<file path="config.mk">
export PLATFORM = ihp-sg13g2
export DESIGN_NAME = rst_seq_ctrl_flat
export DESIGN_NICKNAME = d
export VERILOG_FILES = /design/src/rtl/rst_seq_ctrl_if.sv /design/src/rtl/rst_seq_ctrl.sv /design/src/flat_wrapper.sv
export SDC_FILE = /design/constraint.sdc
export NUM_CORES = 1
export LEC_CHECK = 0
export BUFFER_PORTS_ARGS = -buffer_cell sg13g2_buf_2
export CAP_MARGIN = 20
export CORE_UTILIZATION = 30
export CTS_BUF_LIST = sg13g2_buf_4
export CTS_CLUSTER_DIAMETER = 40
export DETAILED_ROUTE_END_ITERATION = 12
export SLEW_MARGIN = 20
export SYNTH_ARGS = -nofsm -noshare
export SYNTH_HDL_FRONTEND = slang
export SYNTH_SLANG_ARGS = --single-unit
</file>
<file path="constraint.sdc">
create_clock -name clk -period 0.95 [get_ports clk]
set_clock_uncertainty 0.1 [all_clocks]
set_input_delay 0.095 -clock clk [delete_from_list [all_inputs] [get_ports clk]]
set_output_delay 0.095 -clock clk [all_outputs]
set_load 0.02 [all_outputs]
</file>
<file path="src/rtl/rst_seq_ctrl_if.sv">
// Reset sequencer interface: PLL lock and software request in, reset pair and status out.
interface rst_seq_ctrl_if;
    logic pll_lock;
    logic sw_rst_req;
    logic rst_n_out;
    logic rst;
    logic rst_done;
    logic sw_rst_ack;

    // Environment side: supplies lock and requests, observes the resets.
    modport master (
        output pll_lock,
        output sw_rst_req,
        input  rst_n_out,
        input  rst,
        input  rst_done,
        input  sw_rst_ack
    );

    // Sequencer side.
    modport slave (
        input  pll_lock,
        input  sw_rst_req,
        output rst_n_out,
        output rst,
        output rst_done,
        output sw_rst_ack
    );
endinterface

</file>
<file path="src/rtl/rst_seq_ctrl.sv">
// Reset sequencer: conditions the board reset and PLL lock into a staged reset pair
// (active-low ASIC reset released first, active-high FPGA reset released later) and
// services single-cycle software reset requests with a one-cycle acknowledge.
module rst_seq_ctrl #(
    parameter int unsigned SYNC_STAGES = 2,
    parameter int unsigned LOCK_WAIT   = 16,
    parameter int unsigned HOLD_CYCLES = 8,
    parameter int unsigned RELEASE_GAP = 4
) (
    input  logic          clk,
    input  logic          arst_n,
    rst_seq_ctrl_if.slave bus
);

    localparam int unsigned MaxLh  = (LOCK_WAIT > HOLD_CYCLES) ? LOCK_WAIT : HOLD_CYCLES;
    localparam int unsigned MaxCnt = (MaxLh > RELEASE_GAP) ? MaxLh : RELEASE_GAP;
    localparam int unsigned CntW   = $clog2(MaxCnt) + 1;
    // The state/output registers act as the last synchroniser stage, so the explicit
    // chains are one flop shorter and the FSM reacts SYNC_STAGES edges after an input.
    localparam int unsigned SyncW  = SYNC_STAGES - 1;

    localparam logic [CntW-1:0] LockLast = CntW'(LOCK_WAIT - 1);
    localparam logic [CntW-1:0] HoldLast = CntW'(HOLD_CYCLES - 1);
    localparam logic [CntW-1:0] GapLast  = CntW'(RELEASE_GAP - 1);
    localparam logic [CntW-1:0] CntOne   = CntW'(1);

    typedef enum logic [2:0] {
        StReset,
        StWaitLock,
        StHold,
        StRelAsic,
        StRun
    } state_e;

    logic [SyncW-1:0] rst_sync_q;
    logic [SyncW-1:0] lock_sync_q;
    logic             arst_s;
    logic             lock_s;

    state_e          state_q, state_d;
    logic [CntW-1:0] cnt_q, cnt_d;
    logic            rst_n_out_q, rst_n_out_d;
    logic            rst_q, rst_d;
    logic            rst_done_q, rst_done_d;
    logic            ack_q, ack_d;

    assign arst_s = rst_sync_q[SyncW-1];
    assign lock_s = lock_sync_q[SyncW-1];

    // Synchroniser chains for reset release and PLL lock; both clear asynchronously.
    always_ff @(posedge clk or negedge arst_n) begin
        if (!arst_n) begin
            rst_sync_q  <= '0;
            lock_sync_q <= '0;
        end else begin
            rst_sync_q  <= SyncW'({rst_sync_q, 1'b1});
            lock_sync_q <= SyncW'({lock_sync_q, bus.pll_lock});
        end
    end

    // Next-state, counter and registered-output decode.
    always_comb begin
        state_d = state_q;
        cnt_d   = cnt_q;
        ack_d   = 1'b0;

        unique case (state_q)
            StReset: begin
                if (arst_s) begin
                    state_d = StWaitLock;
                    cnt_d   = '0;
                end
            end
            StWaitLock: begin
                if (!lock_s) begin
                    cnt_d = '0;
                end else if (cnt_q == LockLast) begin
                    state_d = StHold;
                    cnt_d   = '0;
                end else begin
                    cnt_d = cnt_q + CntOne;
                end
            end
            StHold: begin
                if (!lock_s) begin
                    state_d = StWaitLock;
                    cnt_d   = '0;
                end else if (cnt_q == HoldLast) begin
                    state_d = StRelAsic;
                    cnt_d   = '0;
                end else begin
                    cnt_d = cnt_q + CntOne;
                end
            end
            StRelAsic: begin
                if (!lock_s) begin
                    state_d = StWaitLock;
                    cnt_d   = '0;
                end else if (cnt_q == GapLast) begin
                    state_d = StRun;
                    cnt_d   = '0;
                end else begin
                    cnt_d = cnt_q + CntOne;
                end
            end
            StRun: begin
                // Lock loss takes priority over a software request in the same cycle.
                if (!lock_s) begin
                    state_d = StWaitLock;
                    cnt_d   = '0;
                end else if (bus.sw_rst_req) begin
                    state_d = StHold;
                    cnt_d   = '0;
                    ack_d   = 1'b1;
                end
            end
            default: begin
                state_d = StReset;
                cnt_d   = '0;
            end
        endcase

        // Outputs follow the next state so they change on the transition edge;
        // deriving both from one state keeps rst=0 implying rst_n_out=1.
        rst_n_out_d = (state_d == StRelAsic) || (state_d == StRun);
        rst_d       = (state_d != StRun);
        rst_done_d  = (state_d == StRun);
    end

    // State, counter and output registers.
    always_ff @(posedge clk or negedge arst_n) begin
        if (!arst_n) begin
            state_q     <= StReset;
            cnt_q       <= '0;
            rst_n_out_q <= 1'b0;
            rst_q       <= 1'b1;
            rst_done_q  <= 1'b0;
            ack_q       <= 1'b0;
        end else begin
            state_q     <= state_d;
            cnt_q       <= cnt_d;
            rst_n_out_q <= rst_n_out_d;
            rst_q       <= rst_d;
            rst_done_q  <= rst_done_d;
            ack_q       <= ack_d;
        end
    end

    assign bus.rst_n_out  = rst_n_out_q;
    assign bus.rst        = rst_q;
    assign bus.rst_done   = rst_done_q;
    assign bus.sw_rst_ack = ack_q;

endmodule

</file>
<file path="src/flat_wrapper.sv">
// flat-port wrapper written by rule: the top's interface ports become plain ports
module rst_seq_ctrl_flat 
#(
    parameter int unsigned SYNC_STAGES = 2,
    parameter int unsigned LOCK_WAIT   = 16,
    parameter int unsigned HOLD_CYCLES = 8,
    parameter int unsigned RELEASE_GAP = 4
)
  (clk, arst_n, bus_pll_lock, bus_sw_rst_req, bus_rst_n_out, bus_rst, bus_rst_done, bus_sw_rst_ack);
  rst_seq_ctrl_if bus_i ();
  input  logic clk;
  input  logic arst_n;
  input wire logic [$bits(bus_i.pll_lock)-1:0] bus_pll_lock;
  input wire logic [$bits(bus_i.sw_rst_req)-1:0] bus_sw_rst_req;
  output wire logic [$bits(bus_i.rst_n_out)-1:0] bus_rst_n_out;
  output wire logic [$bits(bus_i.rst)-1:0] bus_rst;
  output wire logic [$bits(bus_i.rst_done)-1:0] bus_rst_done;
  output wire logic [$bits(bus_i.sw_rst_ack)-1:0] bus_sw_rst_ack;
  assign bus_i.pll_lock = bus_pll_lock;
  assign bus_i.sw_rst_req = bus_sw_rst_req;
  assign bus_rst_n_out = bus_i.rst_n_out;
  assign bus_rst = bus_i.rst;
  assign bus_rst_done = bus_i.rst_done;
  assign bus_sw_rst_ack = bus_i.sw_rst_ack;
  rst_seq_ctrl #(.SYNC_STAGES(SYNC_STAGES), .LOCK_WAIT(LOCK_WAIT), .HOLD_CYCLES(HOLD_CYCLES), .RELEASE_GAP(RELEASE_GAP)) u_core (.clk(clk), .arst_n(arst_n), .bus(bus_i));
endmodule
</file>
[After elaboration in Yosys (flattened, before gate mapping)]
Cells that the tools add are included.
Word-level totals
  flip-flop bits (word level): 14
  bits in latches: 0
  RAM bits: 0
  ROM bits: 0
  output and inout port bits: 4
  memories kept: 0
Operators by class
  $add $sub $neg: 1
  multiply operators: 0
  div/mod/pow operators: 0
  order comparisons: 0
  equality and inequality tests: 12
  shifts and indexed selects: 0
  mux-type cells: 23
  bitwise gates (word level): 0
  reductions and logical operators: 3
Operator list (count)
  5-bit 2-to-1 mux: 9
  3-bit 2-to-1 mux: 9
  5-bit case mux with 5 select lines: 1
  3-bit case mux with 5 select lines: 1
  3-bit by 2-bit equality test with 1-bit output (second input constant): 3
  3-bit equality test (second input constant): 2
  3-bit inequality test (second input constant): 2
  5-bit by 1-bit adder with 5-bit output (second input constant): 1
  5-bit by 2-bit equality test with 1-bit output (second input constant): 1
  5-bit by 3-bit equality test with 1-bit output (second input constant): 1
  5-bit by 4-bit equality test with 1-bit output (second input constant): 1
  3-bit by 1-bit equality test with 1-bit output (second input constant): 1
  3-bit logical NOT: 1
  1-bit 2-to-1 mux: 3
  2-bit by 1-bit inequality test with 1-bit output (second input constant): 1
  2-bit AND reduction: 1
  1-bit logical OR: 1

[Depth between registers and ports, before layout]
Gate-level depths: netlist of the first run.
  word-level depth: 6
  gate-level depth with buffers: 6
  mapped depth without buffers: 5

[Least setup slack after synthesis of the first run]
Ideal clock, no wire load.
  path type: register to register
  from: reg u_core.cnt_q[0]
  to: reg u_core.rst_n_out_q, in the netlist u_core.bus.rst_n_out
  setup time: 126 ps
  arrival: 773 ps
  setup slack: -50 ps
  cell stages (with the launch flop): 7
  path buffers: 1
  clock period less this slack: 1000 ps
  cells stage by stage: dfrbpq_1 and2_2 buf_8 and2_2 o21ai_1 a221oi_1 o21ai_1
Between the ends
  word-level cells in the longest chain between the ends: 6
  elaborated cells on any way between the ends: 13
RTL lines
  start, declared: RTL line rst_seq_ctrl.sv:41  | logic [CntW-1:0] cnt_q, cnt_d;
  start signal, assigned: RTL line rst_seq_ctrl.sv:141  | cnt_q <= cnt_d;
  5-bit by 2-bit equality test with 1-bit output, or another cell as far along: RTL line rst_seq_ctrl.sv:99  | end else if (cnt_q == GapLast) begin
  3-bit 2-to-1 mux, on equally long branches: RTL line rst_seq_ctrl.sv:99, rst_seq_ctrl.sv:77, rst_seq_ctrl.sv:88
  3-bit 2-to-1 mux, on equally long branches: RTL line rst_seq_ctrl.sv:96, rst_seq_ctrl.sv:75, rst_seq_ctrl.sv:85
  3-bit case mux with 5 select lines *: RTL line rst_seq_ctrl.sv:67  | unique case (state_q)
  3-bit by 2-bit equality test with 1-bit output / 3-bit equality test (equally long branches): RTL line rst_seq_ctrl.sv:125  | rst_n_out_d = (state_d == StRelAsic) || (state_d == StRun);
  1-bit logical OR *: RTL line rst_seq_ctrl.sv:125
  via u_core.rst_n_out_d: RTL line rst_seq_ctrl.sv:42  | logic rst_n_out_q, rst_n_out_d;
  end signal, assigned: RTL line rst_seq_ctrl.sv:142  | rst_n_out_q <= rst_n_out_d;
  end, declared: RTL line rst_seq_ctrl.sv:42
The timed path passes the listed nets; every way through them passes the cells marked *.
A chain may end at the register's enable or synchronous reset.

[Worst setup path after layout of the first run]
Same ends and word-level chain as after synthesis.

==> impl_metrics.tcl, run 1 <==
set metrics [dict create \
    syn_nets 74 \
    cp_data_arrival_time_ps 1020 \
    num_vias 606 \
    numCtsBuffers 3 \
    firstDrtPassIters 4 \
    synth.distinct_cells 23 \
    die_y_um 97.6 \
    fmax_mhz 942 \
    slew_violations 0 \
    synth_top_area_frac 0.543 \
    start_util 0.313 \
    whs_ps -0.184 \
    synth_ff_type "dfrbpq_1" \
    grt_pass1_wl_um 3660 \
    hold_viol 1 \
    hold_path_class "primary input to flip-flop" \
    cts-htree-levels 1 \
    power.density_nw_per_um2 823 \
    clk_latency_ps 180 \
    period_minus_slack_ps 1060 \
    use_metal2 0.0947 \
    synthTopCellsByArea "dfrbpq_1, o21ai_1, nor2b_1" \
    critPathLaunchType "flip-flop" \
    post-place-cells 100 \
    slew_headroom 0.920 \
    reg2reg_slack_ps -110 \
    syn2layout_area_growth_pct 28.0 \
    nWellTaps 0 \
    p_leak_nw 146 \
    metal4_usage 0 \
    ys_ff_latch 13 \
    rsz0062_at_grt "yes" \
    crit_type "flip-flop to flip-flop" \
    clock_sinks 13 \
    critPathLaunch "u_core.cnt_q[0]" \
    antenna_found_initial 0 \
    synth_top_cell_by_area "dfrbpq_1" \
    dpl.hpwl_um 1740 \
    finalNetCount 111 \
    viasPerCell 5.72 \
    clock_path_buffers 2 \
    drv_cap 0 \
    synth_area_per_cell_um2 16.8 \
    vdd_drop_max_mv 4.68 \
    syn-instance-count 70 \
    die_area_um2 9520 \
    grt_max_degree 9 \
    reg2reg_from "u_core.cnt_q[0]" \
    worstPathRequired_ps 910 \
    status "complete, but fails checks" \
    routed_wl_um 2230 \
    endpoint "u_core.bus.rst_n_out" \
    end_kind "flip-flop" \
    drtIter0Drc 55 \
    die_w_um 97.6 \
    ff2ff_path_depth 5 \
    drv_fanout 0 \
    layout-drive-gt1-share 0.292 \
    io_buffers 7 \
    root_buffer "buf_4" \
    worst_pin_slew_ps 201 \
    tritoncts "built" \
    place_ws_ps -94.9 \
    place_congestion 0.447 \
    fin_ws_ps -111 \
    fin_crit_sh 1.12 \
    grt_busiest_layer "Metal2" \
    grt_overflow 0 \
    synth_most_common_cell "dfrbpq_1" \
    antennaDiodeCount 0 \
    violations "hold timing, setup timing" \
    drc 0 \
    yosys_warnings 1 \
    grt_pass1_vias 592 \
    ant_nets 0 \
    r2r-end "u_core.bus.rst_n_out" \
    seq_area_frac_synth 0.543 \
    post_layout_nonfiller_instances 106 \
    placement_rows 16 \
    grt_usage 0.0362 \
    wire_per_inst_um 21.0 \
    path_clk_slew_ps 50 \
    io_pins 8 \
    core_area_um2 3740 \
    finalPower_mw 1.24 \
    grt_use_metal3 0.0552 \
    setup_violations 5 \
    netlist_top_cells_count "dfrbpq_1, o21ai_1, inv_1" \
    syn_area_um2 1170 \
    path_max_fanout 5 \
]
through the flow:
| stage | utilization | cell area [µm²] | setup TNS, ps |
|---|---|---|---|
| detailed placement | 0.373 | 1400 | -298 |
| CTS | 0.394 | 1480 | -308 |
| floorplan | - | 1170 | -47.5 |
| finish | 0.401 | 1500 | -275 |
| global placement | 0.373 | 1400 | -176 |
| global route | 0.401 | 1500 | -736 |
power by group:
group / total (mW) / switching (mW) / internal [mW]
Clock: 0.243 / 0.123 / 0.120
Sequential: 0.804 / 0.0158 / 0.789
Combinational: 0.189 / 0.0956 / 0.0932
Total: 1.24 / 0.235 / 1.00
layout by cell type (no fill, tap or decap):
cell,netlist,final
inv_2,0,2
a21oi_1,2,2
dlygate4sd3_1,0,1
or2_1,1,1
nor3_2,1,1
nor2b_1,5,4
dfrbpq_2,0,7
nand3_1,3,3
a221oi_1,2,2
buf_4,0,4
inv_1,7,6
and4_1,1,1
o21ai_1,11,11
nor2_1,4,3
or3_1,1,1
buf_2,0,9
and2_2,2,4
nand2_2,0,1
dfrbpq_1,13,6
nand4_1,1,1
nand3b_1,1,1
and2_1,3,1
mux2_1,1,1
nor2_2,1,2
nor3_1,1,1
nor2b_2,0,1
buf_1,0,22
tiehi,1,1
nand2_1,6,5
a21o_1,1,1
worst min-delay path by stage:
stage / from / endpoint / slack (ps) / cells after the start
detailed placement: bus_pll_lock / u_core.lock_s / 90 / 1
floorplan: bus_pll_lock / u_core.lock_s / 30 / 0
global placement: bus_pll_lock / u_core.lock_s / 90 / 1
finish: bus_sw_rst_req / u_core.bus.sw_rst_ack / -0.2 / 3
CTS: bus_sw_rst_req / u_core.bus.sw_rst_ack / -7 / 3
global route: bus_sw_rst_req / u_core.bus.sw_rst_ack / 1 / 3
state kept, by name (all words and copies together), names as in the netlist:
| register | flops |
|---|---|
| u_core.bus.rst_n_out | 1 |
| u_core.lock_s | 1 |
| u_core.arst_s | 1 |
| u_core.state_q | 2 |
| u_core.bus.rst_done | 1 |
| u_core.cnt_q | 5 |
| u_core.bus.sw_rst_ack | 1 |
| u_core.bus.rst | 1 |
cell families after synthesis:
kind of cell           Yosys count  synth area share
AO/OA/AOI/OAI                   16             0.136
multiplexers                     1            0.0155
buffers and inverters            8            0.0526
AND/OR/NAND/NOR                 31             0.247
other                            1           0.00618
flip-flops                      13             0.543
what timing repair did:
item | in CTS | in global routing
endpoints found under the hold margin | 2 | 0
setup buffers | 0 | 4
setup endpoints to repair | 9 | 9
pin swaps | 3 | 10
gates resized for setup | 6 | 9
hold buffers | 1 | 0
critical path, stage by stage, from the launching register on:
cell	delay [ps]
dfrbpq_2	200
and2_2	130
and2_2	120
o21ai_1	60
a221oi_1	220
o21ai_1	110
per-layer routing:
metal	wire (µm)	vias to the layer above
Metal1	-	323
Metal2	1260	273
Metal3	944	10
Metal4	18	0
Metal5	0	-
final cells by class:
class,instances,area (µm²)
Clock buffer,3,43.5
Clock inverter,1,5.44
Fill cell,244,2240
Inverter,7,41.7
Multi-Input combinational cell,48,483
Sequential cell,13,650
Tie cell,1,7.26
Timing Repair Buffer,33,272
Note: power is estimated with default switching activity, not from simulation.
==> inputs of run 2 (changes only) <==
Settings changed: MAX_ROUTING_LAYER from default to Metal4.
==> impl_metrics.tcl, run 2 (synthesis results as in run 1) <==
set metrics [dict create \
    drtIter0Drc 61 \
    antenna_found_initial 0 \
    power.density_nw_per_um2 823 \
    die_area_um2 9520 \
    path_max_fanout 5 \
    ant_nets 0 \
    wire_per_inst_um 21.0 \
    dpl.hpwl_um 1740 \
    path_cells "and2_2, and2_2, o21ai_1, a221oi_1, o21ai_1" \
    root_buffer "buf_4" \
    tritoncts "built" \
    io_pins 8 \
    cp_data_arrival_time_ps 1020 \
    slew_headroom 0.919 \
    place_congestion 0.550 \
    fin_ws_ps -111 \
    finalNetCount 111 \
    critPathLaunchType "flip-flop" \
    cts-htree-levels 1 \
    largest_reg_flops 5 \
    post_layout_nonfiller_instances 106 \
    drc 0 \
    layout-drive-gt1-share 0.292 \
    violations "hold timing, setup timing" \
    cp_slowest_cell "a221oi_1" \
    place_ws_ps -94.9 \
    end_kind "flip-flop" \
    top_regs "u_core.cnt_q (5), u_core.state_q (2)" \
    grt_pass1_vias 599 \
    numCtsBuffers 3 \
    antennaDiodeCount 0 \
    post_dp_cell_area_um2 1400 \
    syn2layout_area_growth_pct 28.0 \
    period_minus_slack_ps 1060 \
    firstDrtPassIters 4 \
    die_y_um 97.6 \
    slew_violations 0 \
    p_leak_nw 146 \
    whs_path_depth 3 \
    clock_sinks 13 \
    design_area_um2 1500 \
    clock_path_buffers 2 \
    setup_violations 5 \
    grt_busiest_layer "Metal2" \
    vdd_drop_max_mv 4.68 \
    grt_pass1_wl_um 3660 \
    start_util 0.313 \
    fmax_mhz 942 \
    routed_wl_um 2230 \
    path_clk_slew_ps 50 \
    metal4_usage 0 \
    reg2reg_slack_ps -110 \
    grt_use_metal3 0.0552 \
    drv_fanout 0 \
    viasPerCell 5.73 \
    grt_usage 0.0505 \
    die_w_um 97.6 \
    post-place-cells 100 \
    crit_type "flip-flop to flip-flop" \
    finalPower_mw 1.24 \
    core_area_um2 3740 \
    ff2ff_path_depth 5 \
    status "complete, but fails checks" \
    clk_latency_ps 180 \
    grt_max_degree 9 \
    hold_path_class "primary input to flip-flop" \
    final_cell_mix "buf_1, o21ai_1, buf_2" \
    drv_cap 0 \
    grt_overflow 0 \
    hold_viol 1 \
    nWellTaps 0 \
    fin_crit_sh 1.12 \
    io_buffers 7 \
    rsz0062_at_grt "yes" \
    whs_ps -1.48 \
    num_vias 607 \
    slowest_delay_ps 230 \
    placement_rows 16 \
    worstPathRequired_ps 910 \
    layout_commonest_cell "buf_1" \
    worst_pin_slew_ps 203 \
    top_register "u_core.cnt_q" \
    use_metal2 0.0947 \
]
-- run 2: cell counts in the layout (fill, tap and decap cells not counted) --
Identical to the previous run, type by type.
-- run 2: path summary, 6_finish.rpt --
check | endpoint | start
min in group asynchronous | u_core.cnt_q[4] | arst_n
setup / recovery | u_core.bus.rst_n_out | u_core.cnt_q[0]
max in group asynchronous | u_core.bus.rst | arst_n
hold / removal | u_core.bus.sw_rst_ack | bus_sw_rst_req
setup reg to reg | u_core.bus.rst_n_out | u_core.cnt_q[0]
hold reg to reg | u_core.bus.sw_rst_ack | u_core.bus.rst_done
-- run 2: cell type report --
class | count | area [µm²]
Fill cell | 244 | 2240
Sequential cell | 13 | 650
Multi-Input combinational cell | 48 | 483
Timing Repair Buffer | 33 | 272
Clock buffer | 3 | 43.5
Inverter | 7 | 41.7
Tie cell | 1 | 7.26
Clock inverter | 1 | 5.44
-- run 2: what timing repair did --
action	4_1_cts	5_1_grt
endpoints found under the setup margin	9	9
pin swaps	3	10
gates resized for setup	6	9
endpoints found under the hold margin	2	0
hold buffers	1	0
setup buffers	0	4
-- run 2: metrics by stage --
stage / utilization / setup TNS, ps
after floorplan: - / -47.5
after CTS: 0.394 / -308
after global routing: 0.401 / -736
after detailed placement: 0.373 / -298
final: 0.401 / -267
after global placement: 0.373 / -176
-- run 2: where the power goes --
group	internal, mW	switching, mW
registers	0.789	0.0157
clock network	0.120	0.123
logic	0.0932	0.0962
total	1.00	0.235
-- run 2: per-layer routing --
metal / share of wire / vias to the layer above / wire [µm]
Metal5: 0 / - / 0
Metal4: 0.0081 / 0 / 18
Metal3: 0.42 / 10 / 940
Metal2: 0.57 / 273 / 1270
Metal1: - / 324 / -
-- run 2: worst max-delay path: cells and delay by family, from the launching register on --
kind / cells / cell delay (ps)
AOI/OAI and AO/OA: 3 / 400
and+or+nand+nor: 2 / 250
DFF: 1 / 200
==> inputs of run 3 (changes only) <==
Settings changed: CORE_AREA from default to 18 18 81 84, CORE_UTILIZATION 30 to default, DIE_AREA from default to 0 0 99 102, SETUP_SLACK_MARGIN from default to 0.15.
==> impl_metrics.tcl, run 3 (synthesis results as in run 1) <==
set metrics [dict create \
    drv_cap 0 \
    grt_pass1_vias 636 \
    final_core_util 0.384 \
    violations "setup timing" \
    io_buffers 7 \
    crit_type "flip-flop to flip-flop" \
    path_clk_slew_ps 50 \
    viasPerCell 5.60 \
    power.density_nw_per_um2 800 \
    top_register "u_core.cnt_q" \
    critPathLaunchType "flip-flop" \
    routed_wl_um 2230 \
    period_minus_slack_ps 1040 \
    num_vias 610 \
    layout_commonest_cell "buf_1" \
    fmax_mhz 961 \
    start_util 0.293 \
    worst_pin_slew_ps 187 \
    tns_ps -299 \
    nWellTaps 0 \
    root_buffer "buf_4" \
    p_leak_nw 161 \
    firstDrtPassIters 4 \
    placement_rows 17 \
    top_regs "u_core.cnt_q (5), u_core.state_q (2)" \
    antenna_found_initial 0 \
    grt_pass1_wl_um 3670 \
    place_congestion 0.588 \
    post_dp_cell_area_um2 1340 \
    antennaDiodeCount 0 \
    drtIter0Drc 38 \
    status "complete, but fails checks" \
    fill_cells 259 \
    setup_violations 8 \
    tritoncts "built" \
    core_area_um2 4010 \
    end_kind "flip-flop" \
    final_cell_mix "buf_1, o21ai_1, buf_2" \
    post_layout_nonfiller_instances 109 \
    clock_sinks 13 \
    largest_reg_flops 5 \
    dpl.hpwl_um 1570 \
    die_y_um 102 \
    die_w_um 99 \
    die_area_um2 10100 \
    slew_violations 0 \
    cp_data_arrival_time_ps 990 \
    fin_ws_ps -90.9 \
    hold_path_class "primary input to flip-flop" \
    grt_overflow 0 \
    wire_per_inst_um 20.5 \
    drc 0 \
    fin_crit_sh 1.10 \
    grt_max_degree 9 \
    finalNetCount 114 \
    worstPathRequired_ps 890 \
    io_pins 8 \
    path_max_fanout 4 \
    hold_viol 0 \
    ant_nets 0 \
    layout-drive-gt1-share 0.303 \
    rsz0062_at_grt "yes" \
    vdd_drop_max_mv 4.88 \
    place_ws_ps -54.0 \
    numCtsBuffers 3 \
    drv_fanout 0 \
    grt_usage 0.0458 \
    slew_headroom 0.925 \
    cts-htree-levels 1 \
    syn2layout_area_growth_pct 31.2 \
    clock_path_buffers 2 \
    design_area_um2 1540 \
    clk_latency_ps 170 \
    cts_hold_buf 1 \
    post-place-cells 91 \
]
[run 3: worst max-delay path, cell delays in order, from the launching register on]
cell and delay (ps):
dfrbpq_2 210, nor3_2 110, buf_1 90, buf_1 60, nand4_1 110, o21ai_1 70, nand2_1 110, o21ai_1 50
[run 3: path summary, 6_finish.rpt]
| path | from | cells past startpoint | slack [ps] | to |
|---|---|---|---|---|
| worst max-delay path | u_core.cnt_q[3] | 7 | -90 | u_core.bus.rst_n_out |
| worst min-delay path | bus_sw_rst_req | 3 | 3 | u_core.bus.sw_rst_ack |
| worst max register to register | u_core.cnt_q[3] | 7 | -90 | u_core.bus.rst_n_out |
| worst min register to register | u_core.cnt_q[1] | 2 | 280 | u_core.cnt_q[1] |
| max in group asynchronous | arst_n | 2 | 500 | u_core.cnt_q[3] |
| min in group asynchronous | arst_n | 1 | 40 | u_core.lock_s |
[run 3: repair_timing]
action / 4_1_cts / 5_1_grt
pin swaps: 13 / 6
setup endpoints to repair: 10 / 11
setup buffers: 9 / 4
gates resized for setup: 6 / 6
hold endpoints to repair: 2 / 1
[run 3: report_power, final]
group          total [mW]  switching, mW  internal [mW]
Clock               0.235          0.115          0.120
Sequential          0.803         0.0167          0.787
Combinational       0.195         0.0991         0.0957
Total                1.23          0.231           1.00
[run 3: area by class of cell]
type / count / area (µm²) / share of cell area
clock buffer: 3 / 43.5 / 0.0283
clock inverter: 1 / 5.44 / 0.00353
inverter: 7 / 43.5 / 0.0283
multi-input combinational: 48 / 488 / 0.317
sequential: 13 / 648 / 0.420
tie: 1 / 7.26 / 0.00471
timing repair buffer: 36 / 305 / 0.198
[run 3: metal layers]
| metal | wire [µm] | share of wire | GRT usage | vias up |
|---|---|---|---|---|
| Metal3 | 879 | 0.39 | 0.0513 | 17 |
| Metal2 | 1270 | 0.57 | 0.0846 | 270 |
| Metal4 | 78 | 0.035 | 0 | 0 |
| Metal5 | 0 | 0 | - | - |
| Metal1 | - | - | - | 323 |
[run 3: per-stage QoR]
stage	power [mW]	hold slack [ps]
floorplan	0.914	27.1
global placement	0.960	87.3
detailed placement	0.966	87.5
CTS	1.22	-1.47
global route	1.28	1.99
finish	1.23	2.97
